[src/rtl/cmsdk_ahb_sram_pkg.sv]
// cmsdk_ahb_sram_pkg: shared AHB encodings, byte-lane mask helper and error-FSM states
//   Used by cmsdk_ahb_to_fpga_sram and cmsdk_ahb_sram_wbuf.
package cmsdk_ahb_sram_pkg;

    localparam logic [1:0] HTRANS_IDLE   = 2'b00;
    localparam logic [1:0] HTRANS_BUSY   = 2'b01;
    localparam logic [1:0] HTRANS_NONSEQ = 2'b10;
    localparam logic [1:0] HTRANS_SEQ    = 2'b11;

    localparam logic [2:0] HSIZE_BYTE = 3'd0;
    localparam logic [2:0] HSIZE_HALF = 3'd1;
    localparam logic [2:0] HSIZE_WORD = 3'd2;

    typedef enum logic [1:0] {
        ST_OKAY,
        ST_ERR1,
        ST_ERR2
    } err_state_e;

    // Byte lanes touched by a transfer; anything word-sized or larger covers the whole word.
    function automatic logic [3:0] byte_mask(input logic [2:0] size, input logic [1:0] a);
        return size == HSIZE_BYTE ? 4'b0001 << a :
               size == HSIZE_HALF ? (a[1] ? 4'b1100 : 4'b0011) : 4'b1111;
    endfunction

    function automatic logic misaligned(input logic [2:0] size, input logic [1:0] a);
        return (size == HSIZE_HALF && a[0]) || (size == HSIZE_WORD && a != 2'b00) || size > HSIZE_WORD;
    endfunction

endpackage

[src/rtl/cmsdk_ahb_sram_wbuf.sv]
// cmsdk_ahb_sram_wbuf: one-entry posted write buffer with commit control and read-data merge
//   clk_i, rst_n_i      : clock, async active-low reset
//   wr_accept_i         : write address phase accepted this cycle (loads the buffer)
//   rd_accept_i         : read address phase accepted this cycle (defers any commit)
//   wr_addr_i/wr_mask_i : word address and byte lanes of the accepted write
//   hwdata_i            : AHB write data (valid in the write data phase)
//   rd_addr_i           : registered word address of the read in data phase
//   sram_rdata_i        : SRAM read data
//   commit_o            : buffer is being written to the SRAM this cycle
//   buf_addr_o/mask_o   : address and byte enables of the buffered write
//   wdata_o             : SRAM write data
//   merged_o            : SRAM read data with buffered bytes substituted
module cmsdk_ahb_sram_wbuf
    import cmsdk_ahb_sram_pkg::*;
#(
    parameter int WW = 14
) (
    input  logic          clk_i,
    input  logic          rst_n_i,
    input  logic          wr_accept_i,
    input  logic          rd_accept_i,
    input  logic [WW-1:0] wr_addr_i,
    input  logic [3:0]    wr_mask_i,
    input  logic [31:0]   hwdata_i,
    input  logic [WW-1:0] rd_addr_i,
    input  logic [31:0]   sram_rdata_i,
    output logic          commit_o,
    output logic [WW-1:0] buf_addr_o,
    output logic [3:0]    buf_mask_o,
    output logic [31:0]   wdata_o,
    output logic [31:0]   merged_o
);

    logic          buf_valid_q, buf_valid_d;
    logic          buf_dphase_q;
    logic [WW-1:0] buf_addr_q, buf_addr_d;
    logic [3:0]    buf_mask_q, buf_mask_d;
    logic [31:0]   buf_data_q, buf_data_d;
    logic          hit;

    always_ff @(posedge clk_i or negedge rst_n_i)
        if (!rst_n_i) begin
            buf_valid_q  <= 1'b0;
            buf_dphase_q <= 1'b0;
            buf_addr_q   <= '0;
            buf_mask_q   <= '0;
            buf_data_q   <= '0;
        end else begin
            buf_valid_q  <= buf_valid_d;
            buf_dphase_q <= wr_accept_i;
            buf_addr_q   <= buf_addr_d;
            buf_mask_q   <= buf_mask_d;
            buf_data_q   <= buf_data_d;
        end

    // A read owns the SRAM port, so the buffered write waits and stays visible to the merge.
    always_comb begin
        commit_o    = buf_valid_q & ~rd_accept_i;
        buf_valid_d = wr_accept_i | (buf_valid_q & ~commit_o);
        buf_addr_d  = wr_accept_i ? wr_addr_i : buf_addr_q;
        buf_mask_d  = wr_accept_i ? wr_mask_i : buf_mask_q;
        buf_data_d  = buf_dphase_q ? hwdata_i : buf_data_q;
        wdata_o     = commit_o & buf_dphase_q ? hwdata_i : buf_data_q;
        hit         = buf_valid_q & (buf_addr_q == rd_addr_i);
        merged_o    = sram_rdata_i;
        for (int i = 0; i < 4; i++)
            merged_o[8*i +: 8] = hit & buf_mask_q[i] ? buf_data_q[8*i +: 8] : sram_rdata_i[8*i +: 8];
    end

    assign buf_addr_o = buf_addr_q;
    assign buf_mask_o = buf_mask_q;

endmodule

[src/rtl/cmsdk_ahb_to_fpga_sram.sv]
// cmsdk_ahb_to_fpga_sram: zero-wait AHB-Lite slave driving a 1-cycle-latency FPGA block-RAM port
//   HCLK, HRESETn          : clock (also the SRAM clock), async active-low reset
//   HSEL, HREADY, HTRANS,
//   HSIZE, HWRITE, HADDR,
//   HWDATA                 : AHB-Lite slave inputs
//   HREADYOUT, HRESP,
//   HRDATA                 : AHB-Lite slave outputs
//   SRAMRDATA              : SRAM read data, one cycle after the address
//   SRAMADDR, SRAMWDATA,
//   SRAMWEN, SRAMCS        : SRAM address, write data, byte write enables, chip select
//   Optional macro AHB_SRAM_ALIGN_CHECK_EN: misaligned transfers get a two-cycle ERROR response.
module cmsdk_ahb_to_fpga_sram
    import cmsdk_ahb_sram_pkg::*;
#(
    parameter int AW = 16
) (
    input  logic          HCLK,
    input  logic          HRESETn,
    input  logic          HSEL,
    input  logic          HREADY,
    input  logic [1:0]    HTRANS,
    input  logic [2:0]    HSIZE,
    input  logic          HWRITE,
    input  logic [AW-1:0] HADDR,
    input  logic [31:0]   HWDATA,
    output logic          HREADYOUT,
    output logic          HRESP,
    output logic [31:0]   HRDATA,
    input  logic [31:0]   SRAMRDATA,
    output logic [AW-3:0] SRAMADDR,
    output logic [31:0]   SRAMWDATA,
    output logic [3:0]    SRAMWEN,
    output logic          SRAMCS
);

    logic          accept, xfer_ok, rd_accept, wr_accept;
    logic          rd_dphase_q;
    logic [AW-3:0] rd_addr_q, rd_addr_d;
    logic          commit;
    logic [AW-3:0] buf_addr;
    logic [3:0]    buf_mask;
    logic [31:0]   merged;

    // Gating with HRESETn keeps the SRAM strobes quiet for the whole reset window.
    assign accept = HRESETn & HSEL & HREADY & (HTRANS == HTRANS_NONSEQ || HTRANS == HTRANS_SEQ);

`ifdef AHB_SRAM_ALIGN_CHECK_EN
    err_state_e err_q, err_d;
    logic       mis;

    always_ff @(posedge HCLK or negedge HRESETn)
        if (!HRESETn) err_q <= ST_OKAY;
        else          err_q <= err_d;

    always_comb begin
        mis     = misaligned(HSIZE, HADDR[1:0]);
        xfer_ok = accept & ~mis;
        err_d   = err_q == ST_ERR1 ? ST_ERR2 : (accept & mis) ? ST_ERR1 : ST_OKAY;
    end

    assign HREADYOUT = err_q != ST_ERR1;
    assign HRESP     = err_q != ST_OKAY;
`else
    assign xfer_ok   = accept;
    assign HREADYOUT = 1'b1;
    assign HRESP     = 1'b0;
`endif

    assign rd_accept = xfer_ok & ~HWRITE;
    assign wr_accept = xfer_ok & HWRITE;
    assign rd_addr_d = rd_accept ? HADDR[AW-1:2] : rd_addr_q;

    always_ff @(posedge HCLK or negedge HRESETn)
        if (!HRESETn) begin
            rd_dphase_q <= 1'b0;
            rd_addr_q   <= '0;
        end else begin
            rd_dphase_q <= rd_accept;
            rd_addr_q   <= rd_addr_d;
        end

    cmsdk_ahb_sram_wbuf #(
        .WW(AW-2)
    ) u_wbuf (
        .clk_i       (HCLK),
        .rst_n_i     (HRESETn),
        .wr_accept_i (wr_accept),
        .rd_accept_i (rd_accept),
        .wr_addr_i   (HADDR[AW-1:2]),
        .wr_mask_i   (byte_mask(HSIZE, HADDR[1:0])),
        .hwdata_i    (HWDATA),
        .rd_addr_i   (rd_addr_q),
        .sram_rdata_i(SRAMRDATA),
        .commit_o    (commit),
        .buf_addr_o  (buf_addr),
        .buf_mask_o  (buf_mask),
        .wdata_o     (SRAMWDATA),
        .merged_o    (merged)
    );

    assign SRAMADDR = rd_accept ? HADDR[AW-1:2] : buf_addr;
    assign SRAMCS   = rd_accept | commit;
    assign SRAMWEN  = commit ? buf_mask : 4'b0000;
    assign HRDATA   = rd_dphase_q ? merged : 32'h0;

endmodule

[config.mk]
export PLATFORM = asap7
export DESIGN_NAME = cmsdk_ahb_to_fpga_sram
export DESIGN_NICKNAME = d
export VERILOG_FILES = /design/src/rtl/cmsdk_ahb_sram_pkg.sv /design/src/rtl/cmsdk_ahb_sram_wbuf.sv /design/src/rtl/cmsdk_ahb_to_fpga_sram.sv
export SDC_FILE = /design/constraint.sdc
export NUM_CORES = 1
export LEC_CHECK = 0
export ABC_CLOCK_PERIOD_IN_PS = 585
export BUFFER_PORTS_ARGS = -buffer_cell BUFx2_ASAP7_75t_R
export CORE_MARGIN = 1
export CORE_UTILIZATION = 50
export CORNER = TC
export DETAILED_ROUTE_END_ITERATION = 16
export PLACE_DENSITY_LB_ADDON = 0.2
export SLEW_MARGIN = 20
export SYNTH_ARGS = -nofsm -noshare
export SYNTH_HDL_FRONTEND = slang
export SYNTH_SLANG_ARGS = --single-unit
[constraint.sdc]
# times in ps, capacitances in fF
create_clock -name HCLK -period 585 [get_ports HCLK]
set_clock_uncertainty 10 [all_clocks]
set_input_delay 87.75 -clock HCLK [delete_from_list [all_inputs] [get_ports HCLK]]
set_output_delay 87.75 -clock HCLK [all_outputs]
set_load 5 [all_outputs]
==> flow_metrics.env, run 1 <==
export IMPL_r2r_end="u_wbuf.buf_data_q[6]"
export IMPL_endpoint_kind="primary output"
export IMPL_dr_wl_m3_um=710
export IMPL_critical_path_class="reg -> out"
export IMPL_first_pass_iters=4
export IMPL_gp_congestion=0.551
export IMPL_ioPinCount=175
export IMPL_drv_cap=0
export IMPL_clock_sinks=67
export IMPL_final_hold_viol_count=0
export IMPL_hp_class="in -> async"
export IMPL_status="completed"
export IMPL_io_buffers=171
export IMPL_cts_tree="built"
export IMPL_synth_area_um2=63.8
export IMPL_wl_m2_um=501
export IMPL_fin_crit_sh=0.925
export IMPL_mostFrequentLayoutCell="BUFx2"
export IMPL_die_h_um=13.3
export IMPL_die_area_um2=177
export IMPL_wirelength_mm=1.46
export IMPL_antenna_cells=0
export IMPL_drt_wirelength_per_cell_um=1.86
export IMPL_yosysWarnings=1
export IMPL_maxSlewHeadroom=0.317
export IMPL_dr_wl_m4_um=135
export IMPL_p_leak_nw=63.0
export IMPL_dp_hpwl_mm=1.13
export IMPL_ant_nets=0
export IMPL_fmax_mhz=1850
export IMPL_grt_pass1_vias=4981
export IMPL_num_nets_final=790
export IMPL_synth_cell_types=23
export IMPL_ctsResizeCount=0
export IMPL_core_area_um2=124
export IMPL_clkLatencyLatePin_ps=62
export IMPL_placed_cells=771
export IMPL_max_clock_path_buffers=2
export IMPL_syn_area_per_cell_um2=0.132
export IMPL_path_clk_slew_ps=23
export IMPL_fillers=719
export IMPL_area_growth_pct=26.9
export IMPL_worst_slew_pin_slew_ps=219
export IMPL_die_w_um=13.3
export IMPL_dp_slack_ps=84.9
export IMPL_yosysSeqAreaShare=0.398
export IMPL_vdd_drop_max_uv=3130
export IMPL_via_per_inst=6.61
export IMPL_layout_common_cells="171 x BUFx2, 75 x AO21x1, 69 x NOR2x1, 68 x TIEHIx1, 67 x DFFASRHQNx1"
export IMPL_cts_buffers=9
export IMPL_clockRootBuffer="BUFx4"
export IMPL_drt_iter0_markers=108
export IMPL_r2r_slack_ps=280
export IMPL_rr_worst_depth=4
export IMPL_cp_required_ps=487
export IMPL_grt_start_max_net_pins=67
export IMPL_arrival_ps=443
export IMPL_rsz0062_at_grt="no"
export IMPL_postCtsSetupRepairBufs=0
export IMPL_setup_viol=0
export IMPL_maxSlewViolCount=0
export IMPL_power_density_nw_per_um2=5680
export IMPL_period_needed_ps=541
export IMPL_synthCells=483
export IMPL_track_usage=0.101
export IMPL_start_util=0.513
export IMPL_hold_buffers=0
export IMPL_drc=0
export IMPL_htreeDepth=3
export IMPL_final_cells=787
export IMPL_critPathMaxFanout=24
export IMPL_start_kind="register"
export IMPL_drive_above_1_share=0.399
export IMPL_gr_total_overflow=0
export IMPL_timing_rr_start="u_wbuf.buf_dphase_q"
export IMPL_grt_first_pass_wirelength_mm=2.33
export IMPL_setup_ws_ps=44.0
export IMPL_synth_seq_cells=67
export IMPL_rows=41
export IMPL_setup_tns_ps=0
export IMPL_synthFlopType="DFFASRHQNx1"
export IMPL_vias=5203
export IMPL_synth_async_reset_ratio=1.00
[power breakdown]
group	total (W)	internal [W]	switching, W
sequential	0.000184	0.000151	0.0000323
combinational	0.000174	0.0000839	0.0000904
clock	0.000102	0.0000511	0.0000508
total	0.000460	0.000286	0.000173
[cell usage after synthesis, types with 6 or more instances]
cell type / instances / area [µm²]
OAI21x1: 32 / 3.73
DFFASRHQNx1: 67 / 25.4
AOI21x1: 6 / 0.700
NAND2x1: 33 / 2.89
AO21x1: 75 / 6.56
AO21x2: 28 / 2.86
XOR2x2: 14 / 2.25
INVx1: 36 / 1.57
BUFx2: 35 / 2.55
AND3x1: 28 / 2.45
OA211x2: 34 / 3.97
NOR2x1: 69 / 6.04
[final cells by class]
type                    instances  area, µm²  share of cell area
repair buffers                179       13.3               0.164
clock buffers                  12       1.50              0.0186
multi-input cells             338       33.4               0.413
tie cells                      69       3.02              0.0373
flip-flops and latches         67       25.4               0.314
clock inverters                 4      0.365             0.00450
well taps                      82       2.39              0.0295
inverters                      36       1.59              0.0196
[sequential cells by signal, summed over array words and instances (netlist names)]
register	count
rd_dphase_q	1
u_wbuf.buf_valid_q	1
u_wbuf.buf_data_q	32
u_wbuf.buf_addr_o	14
u_wbuf.buf_mask_o	4
rd_addr_q	14
u_wbuf.buf_dphase_q	1
[worst max path at each step]
stage / startpoint / end / slack, ps / cells past startpoint
finish: rd_addr_q[1] / HRDATA[8] / 44 / 7
global route: rd_addr_q[1] / HRDATA[8] / 34 / 7
CTS: rd_addr_q[1] / HRDATA[8] / 48 / 7
detailed placement: HWRITE / SRAMWDATA[4] / 85 / 8
global placement: HWRITE / SRAMWDATA[4] / 89 / 8
floorplan: HSEL / SRAMWDATA[10] / 198 / 7
[per-stage QoR]
| step | utilization | cell area (µm²) | power (W) | hold WS, ps |
|---|---|---|---|---|
| finish | 0.651 | 80.9 | 0.000460 | 4.20 |
| detailed placement | 0.636 | 79.1 | 0.000362 | 50.6 |
| global placement | 0.636 | 79.1 | 0.000360 | 50.2 |
| CTS | 0.651 | 80.9 | 0.000462 | 3.30 |
| floorplan | - | 66.7 | 0.000312 | 48.4 |
| global route | 0.651 | 80.9 | 0.000475 | 0.855 |
[worst max-delay path, cell delays in order (launching register included)]
cell         delay, ps
DFFASRHQNx1         66
XOR2x2              32
OR4x1               40
OR4x1               75
BUFx3               57
OR3x1               36
OA211x2             36
BUFx2               30
[logic make-up (layout without fill, tap and decap cells)]
logic type | Yosys count | in the layout | share of synthesized area
compound gates | 179 | 179 | 0.286
buf+inv | 76 | 231 | 0.0770
xor+xnor | 14 | 14 | 0.0352
other cells | 2 | 69 | 0.00137
flops | 67 | 67 | 0.398
simple gates | 145 | 145 | 0.203
[per-layer routing]
metal  GRT usage  part of all wire
M2         0.211              0.34
M3         0.203              0.49
M4        0.0304             0.092
M5        0.0540             0.076
M6             0                 0
M7             0                 0
No activity file was read; power rests on OpenSTA's default activity.
==> run 2: changes to the inputs <==
--- a/config.mk
+++ b/config.mk
@@ -5,11 +5,13 @@
 export SDC_FILE = /design/constraint.sdc
 export NUM_CORES = 1
 export LEC_CHECK = 0
+export ABC_AREA = 1
 export ABC_CLOCK_PERIOD_IN_PS = 585
 export BUFFER_PORTS_ARGS = -buffer_cell BUFx2_ASAP7_75t_R
 export CORE_MARGIN = 1
 export CORE_UTILIZATION = 50
 export CORNER = TC
+export CTS_BUF_LIST = BUFx4_ASAP7_75t_R
 export DETAILED_ROUTE_END_ITERATION = 16
 export PLACE_DENSITY_LB_ADDON = 0.2
 export SLEW_MARGIN = 20
==> flow_metrics.env, run 2 <==
export IMPL_status="completed"
export IMPL_synth_async_reset_ratio=1.00
export IMPL_start_kind="register"
export IMPL_via_per_inst=6.62
export IMPL_drt_wirelength_per_cell_um=1.85
export IMPL_rsz0062_at_grt="no"
export IMPL_fillers=781
export IMPL_cp_required_ps=487
export IMPL_drc=0
export IMPL_die_w_um=14.1
export IMPL_ant_nets=0
export IMPL_syn_area_per_cell_um2=0.132
export IMPL_clkLatencyLatePin_ps=61
export IMPL_rr_worst_depth=4
export IMPL_wirelength_mm=1.59
export IMPL_p_leak_nw=60.7
export IMPL_grt_pass1_vias=5456
export IMPL_final_hold_viol_count=0
export IMPL_multi_input_area_um2=39.3
export IMPL_synthFlopType="DFFASRHQNx1"
export IMPL_period_needed_ps=510
export IMPL_layout_common_cells="171 x BUFx2, 87 x AO21x1, 78 x NOR2x1, 68 x TIEHIx1, 67 x DFFASRHQNx1"
export IMPL_vias=5701
export IMPL_start_util=0.510
export IMPL_synth_common_cells="87 x AO21x1, 78 x NOR2x1, 67 x DFFASRHQNx1"
export IMPL_synthCells=552
export IMPL_yosysSeqAreaShare=0.350
export IMPL_endpoint_kind="primary output"
export IMPL_htreeDepth=3
export IMPL_mostFrequentLayoutCell="BUFx2"
export IMPL_drv_cap=0
export IMPL_clock_sinks=67
export IMPL_fmax_mhz=1960
export IMPL_synth_area_leaders="DFFASRHQNx1 35%, AO21x1 10%, NOR2x1 9.4%"
export IMPL_largest_reg_flops=32
export IMPL_gr_total_overflow=0
export IMPL_ctsResizeCount=0
export IMPL_max_clock_path_buffers=2
export IMPL_hp_class="in -> reg"
export IMPL_synth_most_common_cell="AO21x1"
export IMPL_hold_buffers=0
export IMPL_critPathMaxFanout=32
export IMPL_setup_viol=0
export IMPL_area_growth_pct=21.3
export IMPL_vdd_drop_max_uv=1280
export IMPL_grt_start_max_net_pins=68
export IMPL_antenna_cells=0
export IMPL_grt_first_pass_wirelength_mm=2.57
export IMPL_die_area_um2=198
export IMPL_postCtsSetupRepairBufs=0
export IMPL_die_h_um=14.1
export IMPL_hold_slack_ps=33.3
export IMPL_num_nets_final=858
export IMPL_critical_path_class="reg -> out"
export IMPL_yosysWarnings=1
export IMPL_largest_register="u_wbuf.buf_data_q"
export IMPL_ioPinCount=175
export IMPL_arrival_ps=412
export IMPL_synth_cell_types=30
export IMPL_setup_tns_ps=0
export IMPL_gp_congestion=0.530
export IMPL_track_usage=0.100
export IMPL_first_pass_iters=3
export IMPL_maxSlewHeadroom=0.285
export IMPL_rows=44
export IMPL_maxSlewViolCount=0
export IMPL_dp_hpwl_mm=1.18
export IMPL_io_buffers=171
export IMPL_path_clk_slew_ps=23
export IMPL_drt_iter0_markers=134
export IMPL_seqCellArea_um2=25.4
export IMPL_yosysTopAreaCellShare=0.350
export IMPL_synth_seq_cells=67
export IMPL_cts_buffers=9
export IMPL_cts_tree="built"
export IMPL_drive_above_1_share=0.332
export IMPL_synth_top_cell_by_area="DFFASRHQNx1"
export IMPL_worst_slew_pin_slew_ps=229
export IMPL_power_density_nw_per_um2=5590
export IMPL_synth_area_um2=72.7
export IMPL_core_area_um2=142
export IMPL_clockRootBuffer="BUFx4"
export IMPL_hold_depth=2
export IMPL_fin_crit_sh=0.872
==> run 2: cell types whose count changed after synthesis, sizes merged, moves of 9 or more <==
| cell | before | now |
|---|---|---|
| INV | 36 | 73 |
| OA211 | 34 | 0 |
| NAND3 | 0 | 32 |
| AOI21 | 6 | 33 |
| NAND2 | 33 | 16 |
| AO21 | 103 | 115 |
| XNOR2 | 0 | 10 |
| NOR2 | 72 | 81 |
==> run 2: stage by stage <==
step	std cells	setup slack (ps)	power, W	util	area, µm²
after floorplan	619	229	0.000367	-	75.6
final	861	75.0	0.000493	0.619	88.2
after global placement	845	126	0.000408	0.609	86.7
after global routing	861	57.2	0.000512	0.619	88.2
after detailed placement	845	126	0.000411	0.609	86.7
after CTS	861	75.9	0.000496	0.619	88.2
==> run 2: kinds of logic (layout without fill, tap and decap cells) <==
family / after synthesis / count (layout) / synth area share
AOI/OAI and AO/OA: 181 / 181 / 0.250
xor gates and xnor gates: 21 / 21 / 0.0482
buffers and inverters: 113 / 267 / 0.108
DFF: 67 / 67 / 0.350
other: 2 / 69 / 0.00120
and+or+nand+nor: 168 / 168 / 0.243
==> run 2: routing by layer <==
layer | up-vias | wire length, µm | global-route usage
M7 | - | 0 | 0
M6 | 0 | 0 | 0
M5 | 0 | 95 | 0.0410
M4 | 123 | 163 | 0.0304
M3 | 365 | 788 | 0.207
M2 | 3071 | 544 | 0.213
M1 | 2142 | - | -
==> run 2: power by group <==
| group | internal [W] | switching [W] |
|---|---|---|
| registers | 0.000144 | 0.0000389 |
| clock network | 0.0000382 | 0.0000464 |
| logic | 0.000102 | 0.000123 |
| total | 0.000285 | 0.000208 |
==> run 2: worst max-delay path, stage by stage (launching register included) <==
cell and delay [ps]:
DFFASRHQNx1 70, INVx2 19, NOR2x2 15, INVx2 11, NAND2x2 14, NOR2x2 14, NAND2x2 15, NOR2x2 81
NAND3x1 49, AOI21x1 15, BUFx2 35
==> run 2: cell type report <==
cell class | count | share of cell area
sequential | 67 | 0.288
timing repair buffer | 178 | 0.148
tap | 88 | 0.0291
clock buffer | 12 | 0.0139
multi-input combinational | 370 | 0.446
clock inverter | 4 | 0.00265
inverter | 73 | 0.0379
tie | 69 | 0.0342
==> run 2: worst paths after layout <==
check	endpoint	slack, ps	start
worst max-delay path	HRDATA[0]	75	rd_addr_q[1]
worst min-delay path	u_wbuf.buf_data_q[6]	33	HWDATA[6]
worst max register to register	u_wbuf.buf_data_q[5]	320	u_wbuf.buf_dphase_q
min in group asynchronous	u_wbuf.buf_data_q[4]	65	HRESETn
worst min register to register	rd_addr_q[12]	64	rd_addr_q[12]
max in group asynchronous	u_wbuf.buf_data_q[29]	447	HRESETn
==> run 3: changes to the inputs <==
--- a/config.mk
+++ b/config.mk
@@ -6,10 +6,12 @@
 export NUM_CORES = 1
 export LEC_CHECK = 0
 export ABC_AREA = 1
-export ABC_CLOCK_PERIOD_IN_PS = 585
+export ABC_CLOCK_PERIOD_IN_PS = 595
 export BUFFER_PORTS_ARGS = -buffer_cell BUFx2_ASAP7_75t_R
+export CELL_PAD_IN_SITES_DETAIL_PLACEMENT = 0
+export CELL_PAD_IN_SITES_GLOBAL_PLACEMENT = 1
 export CORE_MARGIN = 1
-export CORE_UTILIZATION = 50
+export CORE_UTILIZATION = 45
 export CORNER = TC
 export CTS_BUF_LIST = BUFx4_ASAP7_75t_R
 export DETAILED_ROUTE_END_ITERATION = 16
==> constraint.sdc (replaced) <==
# times in ps, capacitances in fF
create_clock -name HCLK -period 595 [get_ports HCLK]
set_clock_uncertainty 10 [all_clocks]
set_input_delay 89.25 -clock HCLK [delete_from_list [all_inputs] [get_ports HCLK]]
set_output_delay 89.25 -clock HCLK [all_outputs]
set_load 5 [all_outputs]
==> flow_metrics.env, run 3 (same netlist as run 2, synthesis figures left out) <==
export IMPL_endpoint_kind="primary output"
export IMPL_drc=0
export IMPL_postCtsSetupRepairBufs=0
export IMPL_final_hold_viol_count=0
export IMPL_final_cells=867
export IMPL_vdd_drop_max_uv=1310
export IMPL_fmax_mhz=1970
export IMPL_critPathMaxFanout=16
export IMPL_ctsResizeCount=0
export IMPL_final_cell_area_um2=88.9
export IMPL_worst_slew_pin_slew_ps=214
export IMPL_die_area_um2=216
export IMPL_p_clk_frac=0.175
export IMPL_drt_wirelength_per_cell_um=1.88
export IMPL_p_sw_frac=0.427
export IMPL_ant_nets=0
export IMPL_power_density_nw_per_um2=5470
export IMPL_wl_m2_um=602
export IMPL_start_util=0.463
export IMPL_num_nets_final=860
export IMPL_path_clk_slew_ps=23
export IMPL_rsz0062_at_grt="no"
export IMPL_area_growth_pct=22.3
export IMPL_start_kind="register"
export IMPL_ioPinCount=175
export IMPL_core_area_um2=157
export IMPL_drt_iter0_markers=108
export IMPL_setup_viol=0
export IMPL_maxSlewHeadroom=0.333
export IMPL_clkLatencyLatePin_ps=62
export IMPL_p_leak_nw=62.4
export IMPL_largest_reg_flops=32
export IMPL_vias=5469
export IMPL_place_area_um2=86.8
export IMPL_drv_cap=0
export IMPL_dp_hpwl_mm=1.21
export IMPL_grt_pass1_vias=5436
export IMPL_critical_path_class="reg -> out"
export IMPL_fin_crit_sh=0.855
export IMPL_hold_buffers=0
export IMPL_internal_power_w=0.000278
export IMPL_track_usage=0.0928
export IMPL_mostFrequentLayoutCell="BUFx2"
export IMPL_clock_sinks=67
export IMPL_layout_common_cells="171 x BUFx2, 87 x AO21x1, 78 x NOR2x1, 68 x TIEHIx1, 67 x DFFASRHQNx1"
export IMPL_dr_wl_m4_um=159
export IMPL_grt_first_pass_wirelength_mm=2.56
export IMPL_hp_class="in -> async"
export IMPL_first_pass_iters=4
export IMPL_cts_tree="built"
export IMPL_grt_start_max_net_pins=66
export IMPL_wirelength_mm=1.63
export IMPL_cp_required_ps=496
export IMPL_setup_tns_ps=0
export IMPL_antenna_cells=0
export IMPL_dr_wl_m3_um=774
export IMPL_io_buffers=171
export IMPL_gp_congestion=0.546
export IMPL_arrival_ps=410
export IMPL_drive_above_1_share=0.334
export IMPL_rows=46
export IMPL_seq_power_share=0.371
export IMPL_r2r_slack_ps=334
export IMPL_die_w_um=14.7
export IMPL_htreeDepth=3
export IMPL_p_comb_frac=0.454
export IMPL_clockRootBuffer="BUFx4"
export IMPL_max_clock_path_buffers=2
export IMPL_final_util=0.566
export IMPL_cts_buffers=9
export IMPL_period_needed_ps=509
export IMPL_status="completed"
export IMPL_die_h_um=14.7
export IMPL_fin_total_pwr_w=0.000486
export IMPL_power_switching_w=0.000208
export IMPL_maxSlewViolCount=0
export IMPL_placed_cells=849
export IMPL_largest_register="u_wbuf.buf_data_q"
export IMPL_via_per_inst=6.31
export IMPL_gr_total_overflow=0
[run 3: cell types whose count changed in the layout (fill, tap and decap cells not counted)]
cell and delta:
INVx4 +1, BUFx4 -1, BUFx10 +1, BUFx16f +1
INVx3 +3, INVx2 -3
[run 3: critical path, stage by stage, from the launching register on]
cell         delay [ps]
DFFASRHQNx1          77
XNOR2x1              31
NAND2x1              18
NOR2x1               17
NAND2x2              15
NOR2x2               32
BUFx10               41
BUFx16f              29
NAND3x1              20
AOI21x1              14
BUFx2                35
[run 3: routing by layer]
layer  GRT usage  vias up  share of wire
M4        0.0303      106          0.097
M3         0.183      309           0.47
M7             0        -              0
M6             0        0              0
M2         0.202     2908           0.37
M5        0.0394        0          0.058
M1             -     2146              -
[run 3: path summary, 6_finish.rpt]
path,from,endpoint,cells after the start
worst min register to register,rd_addr_q[10],rd_addr_q[10],2
max in group asynchronous,HRESETn,u_wbuf.buf_data_q[21],2
worst min-delay path,HRESETn,u_wbuf.buf_data_q[3],1
worst max-delay path,u_wbuf.buf_addr_o[2],HRDATA[2],10
min in group HCLK,HWDATA[29],u_wbuf.buf_data_q[29],2
worst max register to register,u_wbuf.buf_dphase_q,u_wbuf.buf_data_q[2],4
[run 3: cell type report]
type,count,area [µm²]
Clock inverter,5,0.365
Multi-Input combinational cell,370,39.3
Tap cell,92,2.68
Fill cell,904,68.1
Sequential cell,67,25.4
Clock buffer,11,1.12
Timing Repair Buffer,180,13.6
Inverter,73,3.34
Tie cell,69,3.02
[run 3: power by group through the flow]
| stage | registers [W] | logic (W) | clock network, W |
|---|---|---|---|
| after floorplan | 0.000172 | 0.000189 | 0 |
| after global placement | 0.000183 | 0.000219 | 0 |
| after detailed placement | 0.000184 | 0.000221 | 0 |
| after CTS | 0.000181 | 0.000222 | 0.0000870 |
| after global routing | 0.000183 | 0.000231 | 0.0000916 |
| final | 0.000181 | 0.000221 | 0.0000852 |
[run 3: stage by stage]
step	setup WS, ps	hold slack (ps)
3_3_place_gp	117	64.3
4_1_cts	74.4	3.92
3_5_place_dp	116	64.7
5_1_grt	71.2	0.961
6_report	86.1	6.74
2_1_floorplan	236	58.1
